<file path="src/rtl/fft_stage_wr_ctrl.sv">
// ---------------------------------------------------------------------------
// fft_stage_wr_ctrl
// Write-side controller for one pipeline FFT stage. Butterfly output pairs
// (two complex samples and their RAM addresses) are accepted through a
// valid/ready handshake and serialised into single-port writes of a
// ping-pong inter-stage RAM. Samples are counted per frame; once a bank holds
// N samples it is marked full, the writer moves to the other bank, and the
// full bank is offered to the next stage through frm_valid/frm_ack.
//
// Ports
//   clk                 clock, all logic on the rising edge
//   rst                 synchronous reset, active-high
//   in_valid/in_ready   butterfly pair handshake
//   in_adr1/in_adr2     RAM addresses of sample 1 / sample 2
//   in_re1/in_im1       sample 1 (signed)
//   in_re2/in_im2       sample 2 (signed)
//   wr_en               RAM write strobe
//   wr_bank             RAM bank being written
//   wr_addr             RAM write address
//   wr_re/wr_im         RAM write data
//   frm_valid           frm_bank holds a complete frame
//   frm_bank            bank offered to the next stage
//   frm_ack             next stage finished reading frm_bank
//   done_o              one-cycle pulse when a frame completes
//   ovf_err             sticky: frm_ack seen while frm_valid low
// ---------------------------------------------------------------------------
module fft_stage_wr_ctrl #(
  parameter int bit_width = 29,
  parameter int N         = 16,
  parameter int SIZE      = 4
) (
  input  logic                        clk,
  input  logic                        rst,
  input  logic                        in_valid,
  output logic                        in_ready,
  input  logic        [SIZE-1:0]      in_adr1,
  input  logic        [SIZE-1:0]      in_adr2,
  input  logic signed [bit_width-1:0] in_re1,
  input  logic signed [bit_width-1:0] in_im1,
  input  logic signed [bit_width-1:0] in_re2,
  input  logic signed [bit_width-1:0] in_im2,
  output logic                        wr_en,
  output logic                        wr_bank,
  output logic        [SIZE-1:0]      wr_addr,
  output logic signed [bit_width-1:0] wr_re,
  output logic signed [bit_width-1:0] wr_im,
  output logic                        frm_valid,
  output logic                        frm_bank,
  input  logic                        frm_ack,
  output logic                        done_o,
  output logic                        ovf_err
);

  typedef enum logic [1:0] {IDLE = 2'd0, WR1 = 2'd1, WR2 = 2'd2} state_t;

  localparam logic [SIZE:0] LAST_CNT = (SIZE+1)'(N - 1);
  localparam logic [SIZE:0] ONE_CNT  = (SIZE+1)'(1);

  state_t r_state;
  state_t w_state_next;

  // Pair register: sample 2 waits here while sample 1 is being written.
  logic        [SIZE-1:0]      r_adr2;
  logic signed [bit_width-1:0] r_re2;
  logic signed [bit_width-1:0] r_im2;

  logic                        r_wr_en;
  logic                        r_wr_bank;
  logic        [SIZE-1:0]      r_wr_addr;
  logic signed [bit_width-1:0] r_wr_re;
  logic signed [bit_width-1:0] r_wr_im;

  logic [SIZE:0] r_cnt;
  logic [1:0]    r_bank_full;
  logic [1:0]    w_bank_full_next;
  logic          r_frm_bank;
  logic          r_done;
  logic          r_ovf_err;

  logic w_writing;
  logic w_frame_done;
  logic w_in_ready;
  logic w_accept;
  logic w_frm_valid;
  logic w_release;

  // A write is on the RAM port in WR1 and WR2; it commits at the closing edge.
  assign w_writing    = (r_state == WR1) || (r_state == WR2);
  // The write currently on the port is sample N of the frame.
  assign w_frame_done = w_writing && (r_cnt == LAST_CNT);

  // No new pair while the frame is closing: the follow-on pair belongs to the
  // other bank, which is only selected once the closing write has committed.
  assign w_in_ready = !rst && ((r_state == IDLE) || (r_state == WR2))
                      && !r_bank_full[r_wr_bank] && !w_frame_done;
  assign w_accept   = in_valid && w_in_ready;

  assign w_frm_valid = r_bank_full[r_frm_bank];
  assign w_release   = frm_ack && w_frm_valid;

  always_comb begin
    w_state_next = r_state;
    case (r_state)
      IDLE:    if (w_accept) w_state_next = WR1;
      WR1:     w_state_next = WR2;
      WR2:     w_state_next = w_accept ? WR1 : IDLE;
      default: w_state_next = IDLE;
    endcase
  end

  // Completion on the write bank and release of the offered bank can happen
  // on the same edge; they never hit the same bank because the writer never
  // targets a full bank.
  genvar gi;
  generate
    for (gi = 0; gi < 2; gi++) begin : g_bank
      assign w_bank_full_next[gi] =
          (w_frame_done && (r_wr_bank == 1'(gi)))  ? 1'b1 :
          (w_release    && (r_frm_bank == 1'(gi))) ? 1'b0 :
                                                      r_bank_full[gi];
    end
  endgenerate

  always_ff @(posedge clk) begin
    if (rst) begin
      r_state     <= IDLE;
      r_adr2      <= '0;
      r_re2       <= '0;
      r_im2       <= '0;
      r_wr_en     <= 1'b0;
      r_wr_bank   <= 1'b0;
      r_wr_addr   <= '0;
      r_wr_re     <= '0;
      r_wr_im     <= '0;
      r_cnt       <= '0;
      r_bank_full <= 2'b00;
      r_frm_bank  <= 1'b0;
      r_done      <= 1'b0;
      r_ovf_err   <= 1'b0;
    end else begin
      r_state     <= w_state_next;
      r_wr_en     <= (w_state_next != IDLE);
      r_bank_full <= w_bank_full_next;

      // Sample 1 goes straight to the write port; sample 2 is parked.
      // Outside these two cases the port registers hold their values.
      if (w_accept) begin
        r_adr2    <= in_adr2;
        r_re2     <= in_re2;
        r_im2     <= in_im2;
        r_wr_addr <= in_adr1;
        r_wr_re   <= in_re1;
        r_wr_im   <= in_im1;
      end else if (r_state == WR1) begin
        r_wr_addr <= r_adr2;
        r_wr_re   <= r_re2;
        r_wr_im   <= r_im2;
      end

      if (w_frame_done) begin
        r_cnt     <= '0;
        r_wr_bank <= ~r_wr_bank;
        r_done    <= 1'b1;
      end else begin
        if (w_writing) r_cnt <= r_cnt + ONE_CNT;
        r_done <= 1'b0;
      end

      if (w_release) r_frm_bank <= ~r_frm_bank;
      if (frm_ack && !w_frm_valid) r_ovf_err <= 1'b1;
    end
  end

  assign in_ready  = w_in_ready;
  assign wr_en     = r_wr_en;
  assign wr_bank   = r_wr_bank;
  assign wr_addr   = r_wr_addr;
  assign wr_re     = r_wr_re;
  assign wr_im     = r_wr_im;
  assign frm_valid = w_frm_valid;
  assign frm_bank  = r_frm_bank;
  assign done_o    = r_done;
  assign ovf_err   = r_ovf_err;

endmodule
</file>
<file path="config.mk">
export PLATFORM = ihp-sg13g2
export DESIGN_NAME = fft_stage_wr_ctrl
export DESIGN_NICKNAME = d
export VERILOG_FILES = /design/src/rtl/fft_stage_wr_ctrl.sv
export SDC_FILE = /design/constraint.sdc
export NUM_CORES = 1
export LEC_CHECK = 0
export BUFFER_PORTS_ARGS = -buffer_cell sg13g2_buf_2
export CAP_MARGIN = 20
export CORE_MARGIN = 30
export CORE_UTILIZATION = 57
export DETAILED_ROUTE_END_ITERATION = 10
export GPL_TIMING_DRIVEN = 0
export PLACE_DENSITY = 0.86
export SKIP_LAST_GASP = 1
export SLEW_MARGIN = 20
export SYNTH_ARGS = -nofsm -noshare
export SYNTH_HDL_FRONTEND = slang
export SYNTH_SLANG_ARGS = --single-unit
</file>
<file path="constraint.sdc">
create_clock -name clk -period 2.25 [get_ports clk]
set_input_delay 0.1125 -clock clk [delete_from_list [all_inputs] [get_ports clk]]
set_output_delay 0.1125 -clock clk [all_outputs]
set_load 0.02 [all_outputs]
</file>
==> qor.txt, run 1 <==
CP Launch Type: register
Vias in the first global route: 7782
Simple-Gate Fraction of Synth Area: 16.1%
WP data required: 2140 ps
Final nets: 1375
Insertion delay to the later sink of the worst-skew pair: 370 ps
Mapped Cells: 682
Iter 0 DRT Violations: 955
RSZ-0062 raised after global routing: false
Cell Rows: 37
Area growth from synthesis to final layout: 59.2%
Worst Path Arrival: 1940 ps
Placed cells: 1069
Crit Path Class: register to output pin
Via count: 8007
Input/output buffers: 196
Die ar.: 40800 sq um
ANT nets after route: 0
Final worst-path cycle share: 91.3%
Fmax: 0.487 GHz
Setup TNS: 0 ps
IO Count: 197
Max Cap Viol: 0
Clock slew at reported path FFs: 20 ps
Synthesized area per cell: 16.9 sq um
DRC errors left: 0
Die span in y: 202 microns
Hold path startpoint: rst
GRT overflow: 0
Antenna fix cells: 0
Worst Max-Slew Pin Slew: 329 ps
Overall Global Routing Usage: 14.1%
Multiplexer area fraction after synthesis: 0.316%
Crit. End Element: output pin
Finished Core Util: 92.4%
Max-fanout violation count: 1
Switching Fraction: 19.8%
WL per Instance: 35.8 microns
Routing usage on Metal4: 3.25%
Antenna violations before repair: 0
Commonest non-fill, non-tap cell in the layout: buf_2
Seq cells post-synth: 138
Metal2 usage: 37.1%
Clk pwr share: 42.0%
Maximum level of the CTS H-tree: 5
Critical R2R Launch: r_state[0]$_SDFF_PP0_
Violated checks: fanout limit
YS warnings: 1
Via-to-Cell Ratio: 6.38
Final Max Slew Viols: 0
Post-layout min period: 2050 ps
Max_slew headroom: 86.9%
Internal: 5.95 mW
Pwr Density: 406 nW/um^2
Clk buf depth: 3
Crit path max fanout: 8
Hold crit path type: input pin to register
GR Util Metal3: 18.4%
Largest net degree at the start of global routing: 17
# fillers: 421
Pre-Repair DR Iteration Count: 5
Non-filler cells, final: 1255
CTS sink count: 138
Initial Utilization: 58.0%
Die X-Extent: 202 microns
Combinational share of power: 10.1%
Main combinational cell family by area after synthesis: simple AND/OR/NAND/NOR gates
CTS tree: built
Pre-CTS setup slack: 241 ps
HPWL Detailed: 24800 microns
Leak Pwr: 310 nW
Footprint of the multi-input gates: 3720 sq um
Mapped Area: 11500 sq um
Commonest cells after routing, fill and taps aside: buf_2 (211), dfrbpq_1 (138), tiehi (138), o21ai_1 (127), dlygate4sd3_1 (127)
Compound-Gate Fraction of Synth Area: 15.3%
Hold Fails Final Rpt: 0
# setup viols final: 0
Core ar.: 19800 sq um
Most Crowded Layer GR: Metal2
CTS buffer count: 49
Fin worst setup slack: 196 ps
Post-CTS Setup Repair Bufs: 0
Synth cell types: 24
Sequential-to-total area share from yosys stat: 58.8%
Xor-xnor portion of the synthesized cell area: 0.631%
Register area: 6760 sq um
Routed WL: 44900 microns
Fraction of layout cells with a size suffix above 1: 21.8%
Root Driver: buf_8
Clock Skew: 12.4 ps
Outcome: finished with violations
Routability congestion estimate: 0.577
First-pass GRT wire length: 64400 microns
Net Sw Power: 1.47 mW
Worst setup startpoint: r_cnt[2]$_SDFFE_PP0P_
Power share of the sequential group: 47.9%
Worst IR Drop VDD: 6.28 mV
Tap cells: 0
kinds of logic after synthesis:
| group | after synthesis |
|---|---|
| buffers and inverters | 126 |
| and+or+nand+nor | 216 |
| xor gates and xnor gates | 5 |
| muxes | 2 |
| DFF | 138 |
| AOI/OAI and AO/OA | 194 |
| other | 1 |
flip-flops by register name, summed over array words and instances (netlist names):
signal	flops
done_o	1
r_adr2	4
frm_bank	1
r_cnt	5
wr_im	29
r_re2	29
r_im2	29
wr_bank	1
wr_re	29
r_bank_full	2
r_state	2
ovf_err	1
wr_en	1
wr_addr	4
metrics by stage:
step	cell area (sq um)	hold WS (ps)	power (mW)
6_report	18300	146	7.42
5_1_grt	18300	131	7.56
4_1_cts	18300	107	7.26
3_5_place_dp	14700	280	4.09
3_3_place_gp	14300	276	4.05
2_1_floorplan	12500	211	3.84
critical path, cell delays in order (launching register included):
cell,delay [ps]
dfrbpq_1,210
and4_1,120
a21oi_1,90
buf_2,140
buf_2,160
buf_2,130
buf_2,160
buf_2,140
buf_2,140
inv_1,70
nor3_1,90
buf_2,130
Yosys cell counts:
cell type | n | area, sq um
o21ai_1 | 127 | 1150
buf_8 | 7 | 165
nor2b_1 | 3 | 27.2
and4_1 | 1 | 14.5
buf_16 | 1 | 45.4
a22oi_1 | 1 | 10.8
mux2_1 | 2 | 36.3
a21oi_1 | 66 | 599
buf_4 | 6 | 87.1
or2_1 | 1 | 9.07
nor2_1 | 69 | 501
nand2_1 | 2 | 14.5
nand2b_1 | 4 | 36.3
inv_1 | 68 | 370
buf_2 | 12 | 109
nand3_1 | 125 | 1130
tiehi | 1 | 7.26
nor3_1 | 4 | 36.3
and3_1 | 3 | 38.1
buf_1 | 32 | 232
and2_1 | 4 | 36.3
xnor2_1 | 4 | 58.1
xor2_1 | 1 | 14.5
dfrbpq_1 | 138 | 6760
power by group through the flow:
stage	registers [mW]	clock network [mW]	logic [mW]
floorplan	3.60	0	0.241
global placement	3.56	0	0.489
detailed placement	3.57	0	0.530
CTS	3.54	3.04	0.678
global route	3.56	3.21	0.792
finish	3.55	3.12	0.748
final cells by class:
class	instances	share of cell area (%)
plain buffers	58	3.49
clock inverters	10	0.298
multi-input cells	417	20.3
inverters	68	2.02
repair buffers	377	23.2
tie cells	138	5.47
flip-flops and latches	138	36.9
clock buffers	49	8.22
metal layers:
layer   wire length, microns  up-vias
Metal1                     -     3416
Metal2                 22000     3771
Metal3                 16800      795
Metal4                  5930       25
Metal5                   117        -
worst paths after layout:
path	endpoint	slack, ps	cells after the start
worst min register to register	r_adr2[3]$_SDFFE_PP0P_	310	2
worst min-delay path	r_cnt[3]$_SDFFE_PP0P_	150	4
worst max register to register	r_im2[17]$_SDFFE_PP0P_	320	10
worst max-delay path	in_ready	200	11
repair_timing:
item | in CTS | in global routing
setup endpoints to repair | 1 | 1
gates resized for setup | 1 | 2
endpoints found under the hold margin | 129 | 0
pin swaps | 0 | 0
hold buffers | 127 | 0
(Power assumes the default switching activity.)
==> run 2, diff against run 1 <==
--- a/config.mk
+++ b/config.mk
@@ -9,6 +9,7 @@
 export CAP_MARGIN = 20
 export CORE_MARGIN = 30
 export CORE_UTILIZATION = 57
+export CTS_CLUSTER_DIAMETER = 100
 export DETAILED_ROUTE_END_ITERATION = 10
 export GPL_TIMING_DRIVEN = 0
 export PLACE_DENSITY = 0.86
==> constraint.sdc (replaced) <==
create_clock -name clk -period 2.25 [get_ports clk]
set_input_delay 0.3375 -clock clk [delete_from_list [all_inputs] [get_ports clk]]
set_output_delay 0.3375 -clock clk [all_outputs]
set_load 0.02 [all_outputs]
==> qor.txt, run 2 (same netlist as run 1, synthesis figures left out) <==
Post-layout min period: 2050 ps (-3.71 ps)
Fin worst setup slack: 200 ps (+3.71 ps)
Pre-Repair DR Iteration Count: 5 (unchanged)
Outcome: finished with violations
Crit path max fanout: 8 (unchanged)
Routability congestion estimate: 0.577 (unchanged)
Routed WL: 32300 microns (-28%)
Metal3 Wirelength: 14000 microns (-17%)
Die X-Extent: 202 microns (unchanged)
Clk pwr share: 42.6% (+0.6 points)
Die ar.: 40800 sq um (unchanged)
Iter 0 DRT Violations: 446 (-53%)
Insertion delay to the later sink of the worst-skew pair: 360 ps (about the same)
Internal: 5.83 mW (-2.0%)
Commonest cells after routing, fill and taps aside: buf_2 (208), dfrbpq_1 (138), tiehi (138), o21ai_1 (127), nand3_1 (125)
Clock Skew: 7.05 ps (-5.34 ps)
Antenna fix cells: 0 (unchanged)
Max Cap Viol: 0 (unchanged)
# setup viols final: 0 (unchanged)
Fraction of layout cells with a size suffix above 1: 24.3% (+2.4 points)
Final worst-path cycle share: 91.1% (-0.17 points)
Crit. End Element: output pin
Placed cells: 1069 (unchanged)
DRC errors left: 0 (unchanged)
WL per Instance: 28.7 microns (-20%)
Clk buf depth: 3 (unchanged)
Clock slew at reported path FFs: 30 ps (about the same)
Overall Global Routing Usage: 10.3% (-3.8 points)
Maximum level of the CTS H-tree: 5 (unchanged)
Worst IR Drop VDD: 7.52 mV (+20%)
Switching Fraction: 18.1% (-1.7 points)
Core ar.: 19800 sq um (unchanged)
Max_slew headroom: 87.0% (+0.15 points)
Input/output buffers: 196 (unchanged)
Routed length on Metal2: 16800 microns (-24%)
Hold crit path type: input pin to register
Wire length on Metal4: 1540 microns (-74%)
Critical R2R Launch: r_state[0]$_SDFF_PP0_
Die span in y: 202 microns (unchanged)
Cell Rows: 37 (unchanged)
First-pass GRT wire length: 47500 microns (-26%)
Combinational share of power: 7.7% (-2.4 points)
HPWL Detailed: 24800 microns (unchanged)
CTS buffer count: 49 (unchanged)
Final nets: 1249 (-9.2%)
R2r setup slk: 420 ps (+100 ps)
Root Driver: buf_8
WP data required: 1910 ps (-230 ps)
Non-filler cells, final: 1129 (-10%)
Reg2Reg Capture Point: r_im2[9]$_SDFFE_PP0P_
Max-fanout violation count: 1 (unchanged)
Hold Fails Final Rpt: 0 (unchanged)
GRT overflow: 0 (unchanged)
Pwr Density: 438 nW/um^2 (+8.1%)
Finished Core Util: 82.1% (-10 points)
ANT nets after route: 0 (unchanged)
Hold path startpoint: in_re1[23]
Initial Utilization: 58.0% (unchanged)
Worst Path Arrival: 1710 ps (-230 ps)
Commonest non-fill, non-tap cell in the layout: buf_2
Crit Path Class: register to output pin
Via-to-Cell Ratio: 5.51 (-14%)
Final instance area: 16300 sq um (-11%)
Hold Path Depth: 3 (-1)
Pre-CTS setup slack: -209 ps (-450 ps)
Antenna violations before repair: 0 (unchanged)
Power share of the sequential group: 49.7% (+1.8 points)
Tap cells: 0 (unchanged)
CP Launch Type: register
Reg2Reg Depth: 10 (unchanged)
Hold path endpoint: wr_re[23]$_SDFFE_PP0P_
Via count: 6216 (-22%)
Area growth from synthesis to final layout: 41.4%
Fmax: 0.488 GHz (+0.18%)
RSZ-0062 raised after global routing: false
Net Sw Power: 1.29 mW (-12%)
CTS sink count: 138 (unchanged)
Final Max Slew Viols: 0 (unchanged)
CTS tree: built
IO Count: 197 (unchanged)
Vias in the first global route: 6403 (-18%)
Worst setup startpoint: r_cnt[2]$_SDFFE_PP0P_
DP Area: 14700 sq um (unchanged)
Largest net degree at the start of global routing: 17 (unchanged)
Violated checks: fanout limit
Worst Max-Slew Pin Slew: 325 ps (-3.65 ps)
Leak Pwr: 355 nW (+15%)
[run 2: critical path, cell delays in order, from the launching register on]
cell and delay [ps]:
dfrbpq_1 200, and4_1 120, a21oi_1 80, buf_2 110, buf_4 120, buf_2 120
buf_8 100, buf_2 90, buf_4 120, inv_1 60, nor3_1 90, buf_2 130
[run 2: area by class of cell]
cell class / instances / area (sq um)
repair buffers: 251 / 2210
clock inverters: 10 / 54.4
fillers: 753 / 3550
clock buffers: 49 / 1500
multi-input cells: 417 / 3720
flip-flops and latches: 138 / 6760
plain buffers: 58 / 639
tie cells: 138 / 1000
inverters: 68 / 370
[run 2: what timing repair did]
item / 4_1_cts / 5_1_grt
gates resized for setup: 5 / 2
pin swaps: 0 / 0
setup buffers: 0 / 1
hold buffers: 0 / 0
setup endpoints to repair: 1 / 1
[run 2: worst max-delay path by stage]
| stage | to | slack [ps] | depth (start not counted) |
|---|---|---|---|
| final | in_ready | 200 | 11 |
| after floorplan | in_ready | 800 | 7 |
| after CTS | in_ready | 30 | 11 |
| after global routing | in_ready | 40 | 11 |
| after global placement | in_ready | 440 | 9 |
| after detailed placement | in_ready | -210 | 13 |
[run 2: per-stage QoR]
step / TNS [ps] / hold slack (ps) / power [mW]
after global placement: 0 / 286 / 4.05
final: 0 / 137 / 7.12
after global routing: 0 / 108 / 7.30
after detailed placement: -209 / 294 / 4.09
after CTS: 0 / 107 / 7.12
after floorplan: 0 / 269 / 3.84
[run 2: routing by layer]
metal   part of all wire, %  up-vias  track usage [%]
Metal5                    0        -                0
Metal4                  4.7        0            0.690
Metal3                   43      210             15.7
Metal2                   52     2841             25.9
Metal1                    -     3165                -
[run 2: power by group through the flow]
| stage | sequential [mW] | combinational [mW] | clock [mW] |
|---|---|---|---|
| 6_report | 3.54 | 0.549 | 3.03 |
| 5_1_grt | 3.55 | 0.601 | 3.15 |
| 4_1_cts | 3.54 | 0.540 | 3.04 |
| 3_5_place_dp | 3.57 | 0.530 | 0 |
| 3_3_place_gp | 3.56 | 0.489 | 0 |
| 2_1_floorplan | 3.60 | 0.241 | 0 |
